===== src/rtl/ex_div.sv =====
// ex_div: iterative RV32M divider (DIV/DIVU/REM/REMU) in the EX stage.
// Radix-2 restoring divider, one quotient bit per cycle, 32 iterations.
// Drives the EX stall request and abandons its division on flush_i.
// Optional macro DIV_EARLY_OUT_EN: divide-by-zero and signed overflow
// finish one cycle after issue instead of running all 32 iterations.
module ex_div (
    input  logic        clk,
    input  logic        rst_n,
    input  logic        start_i,
    input  logic [1:0]  op_i,
    input  logic [31:0] dividend_i,
    input  logic [31:0] divisor_i,
    input  logic        flush_i,
    output logic        stallreq_o,
    output logic [31:0] result_o,
    output logic        done_o
);

    typedef enum logic [1:0] {
        S_IDLE = 2'd0,
        S_CALC = 2'd1,
        S_DONE = 2'd2
    } state_t;

    state_t      state_q, state_d;
    logic [1:0]  op_q, op_d;
    logic [31:0] dvd_q, dvd_d;
    logic [31:0] dsr_q, dsr_d;
    logic [31:0] rem_q, rem_d;
    logic [4:0]  cnt_q, cnt_d;
    logic        qneg_q, qneg_d;
    logic        rneg_q, rneg_d;
    logic        div0_q, div0_d;
    logic        ovf_q, ovf_d;
    logic [31:0] result_q, result_d;
    logic        done_q, done_d;

    logic        in_signed;
    logic        in_dvd_neg;
    logic        in_dsr_neg;
    logic        in_div0;
    logic        in_ovf;
    logic [32:0] shifted;
    logic        qbit;
    logic [31:0] rem_nx;
    logic [31:0] quo_nx;
    logic [31:0] quo_fin;
    logic [31:0] rem_fin;

    // Operand conditioning, one restoring step, and final sign/special-case fix-up
    always_comb begin
        in_signed  = ~op_i[0];
        in_dvd_neg = in_signed & dividend_i[31];
        in_dsr_neg = in_signed & divisor_i[31];
        in_div0    = (divisor_i == '0);
        in_ovf     = in_signed & (dividend_i == 32'h8000_0000) & (divisor_i == '1);

        // Partial remainder is compared at 33 bits so divisors >= 2^31 keep the
        // bit shifted out of rem; the difference itself always fits in 32 bits.
        shifted = {rem_q, dvd_q[31]};
        qbit    = (shifted >= {1'b0, dsr_q});
        rem_nx  = qbit ? (shifted[31:0] - dsr_q) : shifted[31:0];
        quo_nx  = {dvd_q[30:0], qbit};

        quo_fin = qneg_q ? (32'd0 - quo_nx) : quo_nx;
        rem_fin = rneg_q ? (32'd0 - rem_nx) : rem_nx;
        if (div0_q) begin
            quo_fin = '1;
        end
        if (ovf_q) begin
            quo_fin = 32'h8000_0000;
            rem_fin = '0;
        end

        state_d  = state_q;
        op_d     = op_q;
        dvd_d    = dvd_q;
        dsr_d    = dsr_q;
        rem_d    = rem_q;
        cnt_d    = cnt_q;
        qneg_d   = qneg_q;
        rneg_d   = rneg_q;
        div0_d   = div0_q;
        ovf_d    = ovf_q;
        result_d = result_q;
        done_d   = 1'b0;

        case (state_q)
            S_IDLE: begin
                if (start_i && !flush_i) begin
                    op_d    = op_i;
                    dvd_d   = in_dvd_neg ? (32'd0 - dividend_i) : dividend_i;
                    dsr_d   = in_dsr_neg ? (32'd0 - divisor_i) : divisor_i;
                    qneg_d  = in_dvd_neg ^ in_dsr_neg;
                    rneg_d  = in_dvd_neg;
                    div0_d  = in_div0;
                    ovf_d   = in_ovf;
                    rem_d   = '0;
                    cnt_d   = '0;
                    state_d = S_CALC;
`ifdef DIV_EARLY_OUT_EN
                    if (in_div0 || in_ovf) begin
                        state_d = S_DONE;
                        done_d  = 1'b1;
                        if (in_div0) begin
                            result_d = op_i[1] ? dividend_i : 32'hFFFF_FFFF;
                        end else begin
                            result_d = op_i[1] ? 32'h0000_0000 : 32'h8000_0000;
                        end
                    end
`endif
                end
            end
            S_CALC: begin
                // A dropped start_i means the instruction left EX: abandon like a flush
                if (flush_i || !start_i) begin
                    state_d = S_IDLE;
                end else begin
                    dvd_d = quo_nx;
                    rem_d = rem_nx;
                    cnt_d = cnt_q + 5'd1;
                    if (cnt_q == 5'd31) begin
                        state_d  = S_DONE;
                        done_d   = 1'b1;
                        result_d = op_q[1] ? rem_fin : quo_fin;
                    end
                end
            end
            S_DONE: begin
                state_d = S_IDLE;
            end
            default: begin
                state_d = S_IDLE;
            end
        endcase
    end

    // State and datapath registers, cleared asynchronously by reset
    always_ff @(posedge clk or negedge rst_n) begin
        if (!rst_n) begin
            state_q  <= S_IDLE;
            op_q     <= '0;
            dvd_q    <= '0;
            dsr_q    <= '0;
            rem_q    <= '0;
            cnt_q    <= '0;
            qneg_q   <= 1'b0;
            rneg_q   <= 1'b0;
            div0_q   <= 1'b0;
            ovf_q    <= 1'b0;
            result_q <= '0;
            done_q   <= 1'b0;
        end else begin
            state_q  <= state_d;
            op_q     <= op_d;
            dvd_q    <= dvd_d;
            dsr_q    <= dsr_d;
            rem_q    <= rem_d;
            cnt_q    <= cnt_d;
            qneg_q   <= qneg_d;
            rneg_q   <= rneg_d;
            div0_q   <= div0_d;
            ovf_q    <= ovf_d;
            result_q <= result_d;
            done_q   <= done_d;
        end
    end

    assign result_o   = result_q;
    assign done_o     = done_q;
    assign stallreq_o = start_i & ~done_q & ~flush_i;

endmodule


===== config.mk =====
export PLATFORM = asap7
export DESIGN_NAME = ex_div
export DESIGN_NICKNAME = d
export VERILOG_FILES = /design/src/rtl/ex_div.sv
export SDC_FILE = /design/constraint.sdc
export NUM_CORES = 1
export LEC_CHECK = 0
export BUFFER_PORTS_ARGS = -buffer_cell BUFx2_ASAP7_75t_R
export CAP_MARGIN = 20
export CORE_ASPECT_RATIO = 1.4
export CORE_UTILIZATION = 43
export CORNER = TC
export CTS_CLUSTER_SIZE = 28
export DETAILED_ROUTE_END_ITERATION = 8
export GPL_TIMING_DRIVEN = 0
export RECOVER_POWER = 25
export SYNTH_ARGS = -nofsm -noshare
export SYNTH_HDL_FRONTEND = slang
export SYNTH_SLANG_ARGS = --single-unit

===== constraint.sdc =====
# times in ps, capacitances in fF
create_clock -name clk -period 828 [get_ports clk]
set_clock_uncertainty 5 [all_clocks]
set_input_delay 41.4 -clock clk [delete_from_list [all_inputs] [get_ports clk]]
set_output_delay 41.4 -clock clk [all_outputs]
set_load 2 [all_outputs]

---- Word-level counts from Yosys, hierarchy flattened ----
Index checks and enable logic that the tools add are counted.
Widths: inputs -> output; s select.
storage, ports and cells
  register bits ........................... 142
  bits of input ports ..................... 70
  output and inout bits ................... 34
cells by class
  reductions and logical operators ........ 11
  bitwise logic cells ..................... 11
  add/sub/neg operators ................... 6
  equality and inequality tests ........... 7
  order comparisons ....................... 1
  multiplexer cells ....................... 25
operator list
  cell                   count
  $mux 32                13
  $pmux 32 s2            2
  $sub 1x32->32 const A  4
  $eq 32x32->1 const B   2
  $ge 33x32->1           1
  $logic_not 32->1       1
  $sub 32x32->32         1
  $mux 5                 2
  $pmux 5 s2             1
  $and 1x1->1            6
  $mux 2                 3
  $reduce_and 3->1       2
  $add 5x1->5 const B    1
  $eq 5x5->1 const B     1
  $ne 2x2->1 const B     2
  $not 1->1              4
  $pmux 2 s2             1
  $reduce_and 2->1       2
  $mux 1                 3
  $ne 3x3->1 const B     1
  $eq 2x1->1 const B     1
  $logic_not 1->1        2
  $logic_not 2->1        1
  $reduce_bool 2->1      1
  other kinds (3)        3

---- Depth between registers and ports, before layout ----
Gate-level depths: netlist of run 1.
  word-level depth ........................ 6
  depth in mapped cells ................... 16
  mapped depth without buffers ............ 15

---- Worst setup path before layout of run 1 ----
Ideal clock, no wire load.
  path type ............................... reg-to-reg
  start point ............................. register rem_q[5]
  end point ............................... register result_q[30], in the netlist result_o[30]
  data arrival time ....................... 576.8 ps
  cell stages (with the launch flop) ...... 16
  clock period less this slack ............ 608.5 ps
  buffers on the path ..................... 2
  slack ................................... 219.5 ps
  library setup time ...................... 26.7 ps
  cell sequence ........................... DFFASRHQNx1 > XNOR2x2 > AND2x2 > AO32x1 > AO22x1 > OR2x2 > AO32x1 > BUFx2 > BUFx2 > OA211x2 > XNOR2x2 > AND4x1 > AND5x1 > NOR2x1 > OR5x1 > NAND3x1
on the way
  longest elaborated chain between the ends .. 6
  elaborated cells on any way between the ends .. 11
  classes of those cells .................. add/sub: 3; order compare: 1; mux: 7
RTL lines
  element                                         line    text
  start: declaration                              29      logic [31:0] rem_q, rem_d;
  start signal: assignment                        158     rem_q <= rem_d;
  $sub 32x32->32 or $ge 33x32->1 (tied branches)  62, 61
  $mux 32 or $sub 1x32->32 (tied branches)        62, 65
  $sub 1x32->32 or $mux 32 (tied branches)        66, 65
  $mux 32 (on tied branches)                      66, 67
  $mux 32                                         70      if (ovf_q) begin
  $mux 32 (*)                                     125     result_d = op_q[1] ? rem_fin : quo_fin;
  end signal: assignment                          164     result_q <= result_d;
  end: declaration                                35      logic [31:0] result_q, result_d;
Mark *: on every way between the ends. The rest lies on a longest branch, timed or not.
A chain may end at the register's enable or synchronous reset.

---- Worst setup path in the final report of run 1 ----
  start point ............................. register rem_q[16]
  end point ............................... register result_q[17], in the netlist result_o[17]
The elaborated chain is that of the path after synthesis.

==> metrics.md, run 1 <==
| Metric | Value |
|---|---|
| Status | finished, final reports clean |
| H-tree depth | 4 |
| Core Box Area | 443 um2 |
| Grt ovf | 0 |
| Clk buf depth | 2 |
| Synth cell types | 37 |
| Final cell count without fillers | 1935 |
| Placed Cells | 1869 |
| Cell area power density | 3260 mW/mm2 |
| Setup WS pre-CTS | 158 ps |
| Sw frac | 36.4% |
| First-pass GRT wire length | 8160 um |
| Sequential power share | 27.7% |
| Initial Util | 43.5% |
| DRT iter0 DRCs | 498 |
| DR WL/cell | 2.85 um |
| All-layer global routing usage | 12.4% |
| Logic pwr share | 35.2% |
| Share of layout cells above drive strength 1 | 40.6% |
| Max cap viols | 0 |
| Die Area | 538 um2 |
| Register area share after synthesis | 27.7% |
| Final core utilization | 50.2% |
| Placer Congestion | 0.608 |
| Synth area leaders | DFFASRHQNx1 (28%), XNOR2x2 (12%), OA21x2 (5.3%), AND2x2 (4.6%), OAI21x1 (4.5%) |
| GR Layer Usage M3 | 29.3% |
| Grt peak-use layer | M3 |
| Die width | 19.9 um |
| Max Clk Rate | 1460 MHz |
| Psw | 0.264 mW |
| Skew-Pair Late Insertion Delay | 86 ps |
| CTS clk-pin slew, worst paths | 13 ps |
| Hold Slack | 3.32 ps |
| Seq cells post-synth | 141 |
| CP Max Fanout | 10 |
| Setup_tns | 0 ps |
| Vias in the first global route | 14.1k |
| Post-CTS Setup Inserts | 0 |
| Top-count cell post-synth | XNOR2x2 |
| I/O Pins | 104 |
| Clock buffer count from CTS | 17 |
| Residual DRC | 0 |
| M2 Usage GRT | 25.8% |
| Actual slew at the worst max-slew pin | 270 ps |
| Gate Count Post-Synth | 1440 |
| DRT Pass-1 Iters | 4 |
| Synth Area per Inst | 0.134 um2 |
| CTS tree | built |
| DP Wirelength | 4530 um |
| Worst Setup Start Kind | register |
| Fin crit share | 83.0% |
| Internal | 0.460 mW |
| Endpoints failing hold | 0 |
| Critical Path RT | 894 ps |
| Largest net degree at the start of global routing | 53 |
| # clock sinks | 141 |
| Post-synth top area share | 27.7% |
| Post-synth ARST share | 100% |
| CP endpoint kind | register |
| Relative slew margins | 15.5% |
| Maximum VDD drop | 0.00169 V |
| RSZ-0062 raised after global routing | no |
| Final slew viol count | 0 |
| M4 usage | 2.01% |
| Yosys warnings | 1 |
| Vias per cell | 8.16 |
| Total Wirelength | 5520 um |
| CTS Root Cell | BUFx8 |
| Commonest cells post-synth | XNOR2x2 (144), DFFASRHQNx1 (141), AND2x2 (102), INVx1 (102), OA21x2 (100) |
| FP Rows | 92 |
| Mapped cell area | 193 um2 |
| Number of buffer cells added on primary ports | 103 |
| Worst Hold Class | in2reg |
| Area delta synth->final | 15.4% |
| Die height | 27.0 um |
| Via Count | 15.8k |
| N_diodes | 0 |
| Yosys top cell by area | DFFASRHQNx1 |
| Minimum clock period | 687 ps |
| Post-route ant nets | 0 |
| Primary FF master, synth | DFFASRHQNx1 |
| Setup ws final | 141 ps |
| # setup viols final | 0 |
| Type of the worst setup path | reg2reg |
| # nets final | 1809 |
| R2R Setup Slk | 141 ps |
| P_leak | 180 nW |
| Clock share of power | 37.1% |
| Data arrival, critical path | 753 ps |
==> stage by stage <==
stage	cell area, um2	power [mW]
after global routing	222	0.746
after detailed placement	213	0.455
after CTS	223	0.726
after floorplan	199	0.405
after global placement	212	0.452
final	222	0.724
==> final timing paths <==
check                              startpoint           end  cells after the start
worst max-delay path                rem_q[16]  result_o[17]                     13
worst min-delay path            divisor_i[17]     dsr_q[17]                      4
worst max register to register      rem_q[16]  result_o[17]                     13
worst min register to register   result_o[10]  result_o[10]                      1
max in group asynchronous               rst_n     dsr_q[26]                      6
min in group asynchronous               rst_n        done_o                      5
==> cell type report <==
| class | instances | area (um2) |
|---|---|---|
| plain buffers | 77 | 5.61 |
| clock buffers | 21 | 6.07 |
| clock inverters | 11 | 2.00 |
| fillers | 2448 | 220 |
| inverters | 102 | 4.46 |
| multi-input cells | 1119 | 129 |
| flip-flops and latches | 141 | 53.5 |
| well taps | 184 | 5.37 |
| tie cells | 141 | 6.17 |
| repair buffers | 139 | 10.2 |
==> repair_timing <==
item,4_1_cts,5_1_grt
resized for setup,0,0
hold endpoints to repair,68,2
hold buffers,32,2
==> cells in the final DEF, fill, tap and decap left out, types with 10 or more instances in the layout <==
cell | synthesis | routed
NAND2x1 | 79 | 79
AO31x2 | 14 | 14
AO221x1 | 49 | 49
AO21x1 | 89 | 89
OAI21x1 | 75 | 75
XNOR2x2 | 144 | 144
OA211x2 | 38 | 38
OR3x1 | 54 | 54
AND4x1 | 54 | 54
NOR2x1 | 19 | 19
MAJx2 | 11 | 11
AND5x1 | 13 | 13
AOI21x1 | 26 | 26
AO22x1 | 31 | 31
DFFASRHQNx1 | 141 | 141
AO32x1 | 21 | 21
AOI211x1 | 11 | 11
OA21x2 | 100 | 100
XOR2x2 | 25 | 25
INVx1 | 102 | 102
OAI22x1 | 19 | 19
OR5x1 | 10 | 10
BUFx16f | 0 | 16
TIEHIx1 | 1 | 141
OR4x1 | 20 | 20
AND2x2 | 102 | 102
OR2x2 | 22 | 22
BUFx2 | 77 | 215
AND3x1 | 68 | 68
==> sequential cells by signal (all words and copies together) (netlist names) <==
signal,flops
rem_q,32
rneg_q,1
op_q,1
qneg_q,1
dsr_q,32
state_q,2
div0_q,1
result_o,32
ovf_q,1
dvd_q,32
done_o,1
cnt_q,5
==> worst max-delay path: stages, from the launching register on <==
cell	delay, ps
DFFASRHQNx1	81
INVx1	45
AND2x2	28
AO21x1	17
AO32x1	39
AO221x1	41
AOI211x1	60
NAND2x1	82
AOI21x1	68
AND2x2	56
AND3x1	32
AND2x2	30
OR5x1	46
OA211x2	39
==> logic make-up (layout without fill, tap and decap cells) <==
group | after synthesis | count (layout) | share of synthesized area, %
flip-flops | 141 | 141 | 27.7
AND/OR/NAND/NOR | 447 | 447 | 21.4
buffers and inverters | 179 | 350 | 5.23
adder cells (fa/ha/maj) | 12 | 12 | 0.855
other | 1 | 141 | 0.0227
AO/OA/AOI/OAI | 491 | 491 | 30.6
XOR/XNOR | 169 | 169 | 14.1
==> metal layers <==
layer | vias up | wire [um]
M6 | 0 | 1
M4 | 89 | 369
M3 | 815 | 3170
M7 | - | 0
M1 | 5728 | -
M5 | 2 | 107
M2 | 9159 | 1870
==> power groups by stage <==
| stage | registers (mW) | clock network, mW | logic, mW |
|---|---|---|---|
| floorplan | 0.197 | 0 | 0.208 |
| finish | 0.201 | 0.269 | 0.255 |
| global route | 0.202 | 0.279 | 0.265 |
| CTS | 0.201 | 0.271 | 0.254 |
| global placement | 0.204 | 0 | 0.248 |
| detailed placement | 0.204 | 0 | 0.251 |
Note: power is estimated with default switching activity, not from simulation.
==> run 2, diff against run 1 <==
==> constraint.sdc (replaced) <==
# times in ps, capacitances in fF
create_clock -name clk -period 680 [get_ports clk]
set_clock_uncertainty 5 [all_clocks]
set_input_delay 34 -clock clk [delete_from_list [all_inputs] [get_ports clk]]
set_output_delay 34 -clock clk [all_outputs]
set_load 2 [all_outputs]
==> run 2 against run 1 <==
Clock power grew 22%. Global-route usage is essentially flat. Sequential power grew 21%. Utilization grew 0.63 points. Hold slack lost 0.096 ps. Largest power group unchanged. Routed wire length grew 0.29%. Die area is the same. Combinational power grew 23%. Via count shrank 0.11%. Cell count grew 1.8%.
==> metrics.md, run 2 (same netlist as run 1, synthesis figures left out) <==
| Metric | Value |
|---|---|
| Status | finished, final reports clean |
| Vias per cell | 8.01 |
| CTS tree | built |
| M2 Usage GRT | 25.9% |
| CP Cell Sequence | XNOR2x2 -> AND2x2 -> AO32x1 -> AO22x1 -> OR2x2 -> AO32x1 -> BUFx2 -> BUFx2 -> OA211x2 -> XNOR2x2 -> AND4x1 -> AND5x1 -> NOR2x1 -> OR5x1 -> NAND3x1 |
| H-tree depth | 4 |
| Critical Path RT | 733 ps |
| DRT Pass-1 Iters | 6 |
| Via Count | 15.8k |
| First-pass GRT wire length | 8200 um |
| Final core utilization | 50.9% |
| GR Layer Usage M3 | 29.5% |
| Number of buffer cells added on primary ports | 103 |
| Setup_tns | 0 ps |
| DR WL/cell | 2.81 um |
| Worst Hold Class | in2reg |
| Relative slew margins | 13.2% |
| Cell area power density | 3930 mW/mm2 |
| Maximum VDD drop | 0.00206 V |
| Endpoints failing hold | 0 |
| # setup viols final | 0 |
| Setup ws final | 8.96 ps |
| Die height | 27.0 um |
| Worst r2r path cells | 15 |
| FP Rows | 92 |
| Worst path max stage delay | 73 ps |
| Setup WS pre-CTS | 10.2 ps |
| Type of the worst setup path | reg2reg |
| Final Cell Area | 225 um2 |
| Hold wc startpoint | dividend_i[6] |
| Max Clk Rate | 1490 MHz |
| I/O Pins | 104 |
| Vias in the first global route | 14.2k |
| Core Box Area | 443 um2 |
| P_leak | 184 nW |
| Die Area | 538 um2 |
| Max stage delay cell, worst path | DFFASRHQNx1 |
| Share of layout cells above drive strength 1 | 41.8% |
| R2R Setup Slk | 9 ps |
| Total Wirelength | 5540 um |
| Placed Cells | 1869 |
| Origin of the worst setup path | rem_q[4] |
| Worst Setup Start Kind | register |
| # nets final | 1843 |
| Worst reg2reg endpoint | result_o[30] |
| CP Max Fanout | 10 |
| Largest net degree at the start of global routing | 53 |
| Post-route ant nets | 0 |
| CTS clk-pin slew, worst paths | 14 ps |
| Placed cell area | 213 um2 |
| Clk buf depth | 2 |
| Most frequent cells in the layout | BUFx2 (243), XNOR2x2 (144), DFFASRHQNx1 (141), TIEHIx1 (141) |
| DRT iter0 DRCs | 453 |
| Final cell count without fillers | 1969 |
| CP endpoint kind | register |
| Capture point of the worst path | result_o[30] |
| Tot Pwr | 0.885 mW |
| Max cap viols | 0 |
| Final slew viol count | 0 |
| Hold Slack | 3.22 ps |
| Die width | 19.9 um |
| Leading cell type in the layout, fill and taps excluded | BUFx2 |
| Residual DRC | 0 |
| CTS Root Cell | BUFx8 |
| M4 usage | 2.02% |
| Clock buffer count from CTS | 17 |
| Skew-Pair Late Insertion Delay | 85 ps |
| Grt ovf | 0 |
| Minimum clock period | 671 ps |
| Initial Util | 43.5% |
| DP Wirelength | 4530 um |
| Placer Congestion | 0.608 |
| # clock sinks | 141 |
| Grt peak-use layer | M3 |
| N_diodes | 0 |
| Area delta synth->final | 16.9% |
| Fin crit share | 98.7% |
| All-layer global routing usage | 12.4% |
| Actual slew at the worst max-slew pin | 278 ps |
| FF-to-FF Start | rem_q[4] |
| Data arrival, critical path | 724 ps |
run 2: repair_timing:
action	in CTS	in global routing
hold endpoints to repair	89	5
resized for setup	0	1
endpoints found under the setup margin	0	5
setup buffers	0	6
hold buffers	57	5
run 2: where the power goes:
group | internal (mW) | total (mW) | switching [mW]
Sequential | 0.209 | 0.244 | 0.0348
Clock | 0.198 | 0.327 | 0.129
Combinational | 0.156 | 0.314 | 0.158
Total | 0.563 | 0.885 | 0.322
run 2: area by class of cell:
class | count | area (um2)
timing repair buffer | 173 | 12.9
clock inverter | 11 | 2.00
sequential | 141 | 53.5
multi-input combinational | 1119 | 129
clock buffer | 21 | 6.07
inverter | 102 | 4.46
tie | 141 | 6.17
fill | 2456 | 217
buffer | 77 | 5.61
tap | 184 | 5.37
run 2: worst min path at each step:
stage,slack (ps),to,depth (start not counted)
CTS,0.2,dvd_q[4],4
detailed placement,51,done_o,1
global route,0.2,dvd_q[6],4
finish,3,dvd_q[6],4
floorplan,8,cnt_q[0],0
global placement,52,result_o[8],1
run 2: worst max-delay path, delay by kind of cell, from the launching register on:
kind / cells / cell delay, ps
AND/OR/NAND/NOR: 7 / 245
AO/OA/AOI/OAI: 4 / 158
XOR/XNOR: 2 / 88
buffers and inverters: 2 / 75
flip-flops: 1 / 73
run 2: layer usage:
layer | part of all wire [%] | wire (um)
M2 | 34 | 1860
M3 | 58 | 3190
M5 | 1.8 | 100
M6 | 0 | 0
M4 | 7.0 | 385
M7 | 0 | 0
==> run 3, diff against run 2 <==
--- a/config.mk
+++ b/config.mk
@@ -12,8 +12,8 @@
 export CORNER = TC
 export CTS_CLUSTER_SIZE = 28
 export DETAILED_ROUTE_END_ITERATION = 8
-export GPL_TIMING_DRIVEN = 0
 export RECOVER_POWER = 25
+export SETUP_SLACK_MARGIN = 30.0
 export SYNTH_ARGS = -nofsm -noshare
 export SYNTH_HDL_FRONTEND = slang
 export SYNTH_SLANG_ARGS = --single-unit
==> run 3 against run 2 <==
The run now ends with max-slew violations unresolved. Worst setup slack gained 34 ps. Critical path depth shrank 1. Sequential power grew 3%. Critical path type unchanged. Critical endpoint is now result_o[23]. Highest routed layer unchanged.
==> metrics.md, run 3 (same netlist as run 1, synthesis figures left out) <==
| Metric | Value |
|---|---|
| Actual slew at the worst max-slew pin | 405 ps |
| Type of the worst setup path | reg2reg |
| I/O Pins | 104 |
| Critical Path RT | 745 ps |
| Max cap viols | 0 |
| DR WL/cell | 2.78 um |
| Psw | 0.315 mW |
| Clock buffer count from CTS | 17 |
| Number of buffer cells added on primary ports | 103 |
| N_diodes | 0 |
| Clock share of power | 37.2% |
| Worst path max stage delay | 70 ps |
| DP Wirelength | 4200 um |
| RSZ-0062 raised after global routing | no |
| Share of layout cells above drive strength 1 | 40.1% |
| Placed cell area | 210 um2 |
| Maximum VDD drop | 0.00226 V |
| Failing checks | max-slew violations |
| Logic pwr share | 34.2% |
| Final Cell Area | 221 um2 |
| Die width | 19.9 um |
| Setup_tns | 0 ps |
| FP Rows | 92 |
| CP Cell Sequence | XNOR2x2 -> AND2x2 -> AO32x1 -> AO22x1 -> OR2x2 -> AOI22x1 -> AND2x4 -> AO21x1 -> AND5x1 -> BUFx3 -> AND3x1 -> NAND2x1 -> OR5x1 -> OA211x2 |
| Initial Util | 43.5% |
| First-pass GRT wire length | 7930 um |
| CTS clk-pin slew, worst paths | 13 ps |
| Core Box Area | 443 um2 |
| Relative slew margins | -26.5% |
| Die Area | 538 um2 |
| CP endpoint kind | register |
| Max Clk Rate | 1570 MHz |
| Largest net degree at the start of global routing | 81 |
| Worst Hold Class | in2reg |
| Final slew viol count | 81 |
| P_leak | 182 nW |
| H-tree depth | 4 |
| # clock sinks | 141 |
| # nets final | 1793 |
| Status | finished, violations left |
| DRT iter0 DRCs | 421 |
| Data arrival, critical path | 701 ps |
| DRT Pass-1 Iters | 4 |
| Most frequent cells in the layout | BUFx2 (155), XNOR2x2 (144), DFFASRHQNx1 (141), TIEHIx1 (141), INVx1 (102) |
| CTS Root Cell | BUFx8 |
| Sequential power share | 28.6% |
| Total Wirelength | 5330 um |
| Die height | 27.0 um |
| Endpoints failing hold | 0 |
| Internal | 0.567 mW |
| Minimum clock period | 637 ps |
| CTS tree | built |
| Sw frac | 35.7% |
| Via Count | 15.6k |
| Vias per cell | 8.12 |
| Worst Setup Start Kind | register |
| Vias in the first global route | 14.1k |
| Cell area power density | 3990 mW/mm2 |
| All-layer global routing usage | 11.9% |
| Skew-Pair Late Insertion Delay | 83 ps |
| Leading cell type in the layout, fill and taps excluded | BUFx2 |
| # setup viols final | 0 |
| Placer Congestion | 0.652 |
| Residual DRC | 0 |
| Area delta synth->final | 14.9% |
| CP Max Fanout | 13 |
| Post-route ant nets | 0 |
| Grt ovf | 0 |
| Fin crit share | 93.7% |
| Clk buf depth | 2 |
| Max stage delay cell, worst path | DFFASRHQNx1 |
==> run 3: changes by cell type in the layout (fill, tap and decap cells not counted), sizes merged <==
cell     previous run  this run
BUF               271       223
INV               109       110
CKINVDC             4         1
==> run 3: area by class of cell <==
class / count / area [um2]
Clock buffer: 23 / 6.37
Clock inverter: 9 / 1.08
Fill cell: 2411 / 221
Inverter: 102 / 4.46
Multi-Input combinational cell: 1119 / 129
Sequential cell: 141 / 53.5
Tap cell: 184 / 5.37
Tie cell: 141 / 6.17
Timing Repair Buffer: 200 / 15.4
==> run 3: power by group through the flow <==
stage	logic, mW	clock network [mW]	registers (mW)
floorplan	0.253	0	0.239
global placement	0.293	0	0.256
detailed placement	0.294	0	0.256
CTS	0.300	0.331	0.252
global route	0.313	0.338	0.255
finish	0.302	0.328	0.252
==> run 3: metal layers <==
layer | vias to the layer above | global-route usage (%) | routed length (um)
M1 | 5696 | - | -
M2 | 8981 | 24.5 | 1800
M3 | 788 | 27.8 | 3030
M4 | 123 | 1.76 | 327
M5 | 0 | 3.25 | 171
M6 | 0 | 0 | 0
M7 | - | 0 | 0
==> run 3: worst paths after layout <==
path	depth (start not counted)	startpoint	slack (ps)	end
worst max-delay path	14	rem_q[4]	43	result_o[23]
worst min-delay path	4	dividend_i[4]	0.03	dvd_q[4]
worst max register to register	14	rem_q[4]	43	result_o[23]
worst min register to register	1	result_o[13]	52	result_o[13]
max in group asynchronous	4	rst_n	427	dsr_q[27]
min in group asynchronous	3	rst_n	50	dvd_q[19]
==> run 3: per-stage QoR <==
step	setup WS [ps]	hold WS [ps]	cells	power (mW)	utilization (%)
after global placement	50.6	51.7	1834	0.548	47.4
after global routing	30.2	0.0662	1919	0.906	50.0
after floorplan	71.5	7.84	1580	0.493	-
final	43.1	0.0343	1919	0.882	50.0
after detailed placement	42.9	52.1	1834	0.550	47.4
after CTS	38.1	0.0265	1915	0.883	49.9
==> run 3: critical path, delay by kind of cell (launching register included) <==
kind	cells	cell delay, ps
flip-flops	1	70
AND/OR/NAND/NOR	7	254
XOR/XNOR	1	50
AO/OA/AOI/OAI	5	200
buffers and inverters	1	38
==> run 3: timing repair <==
action,in CTS,in global routing
endpoints found under the setup margin,0,6
resized for setup,0,1
endpoints found under the hold margin,114,7
hold buffers,49,2
setup buffers,0,2
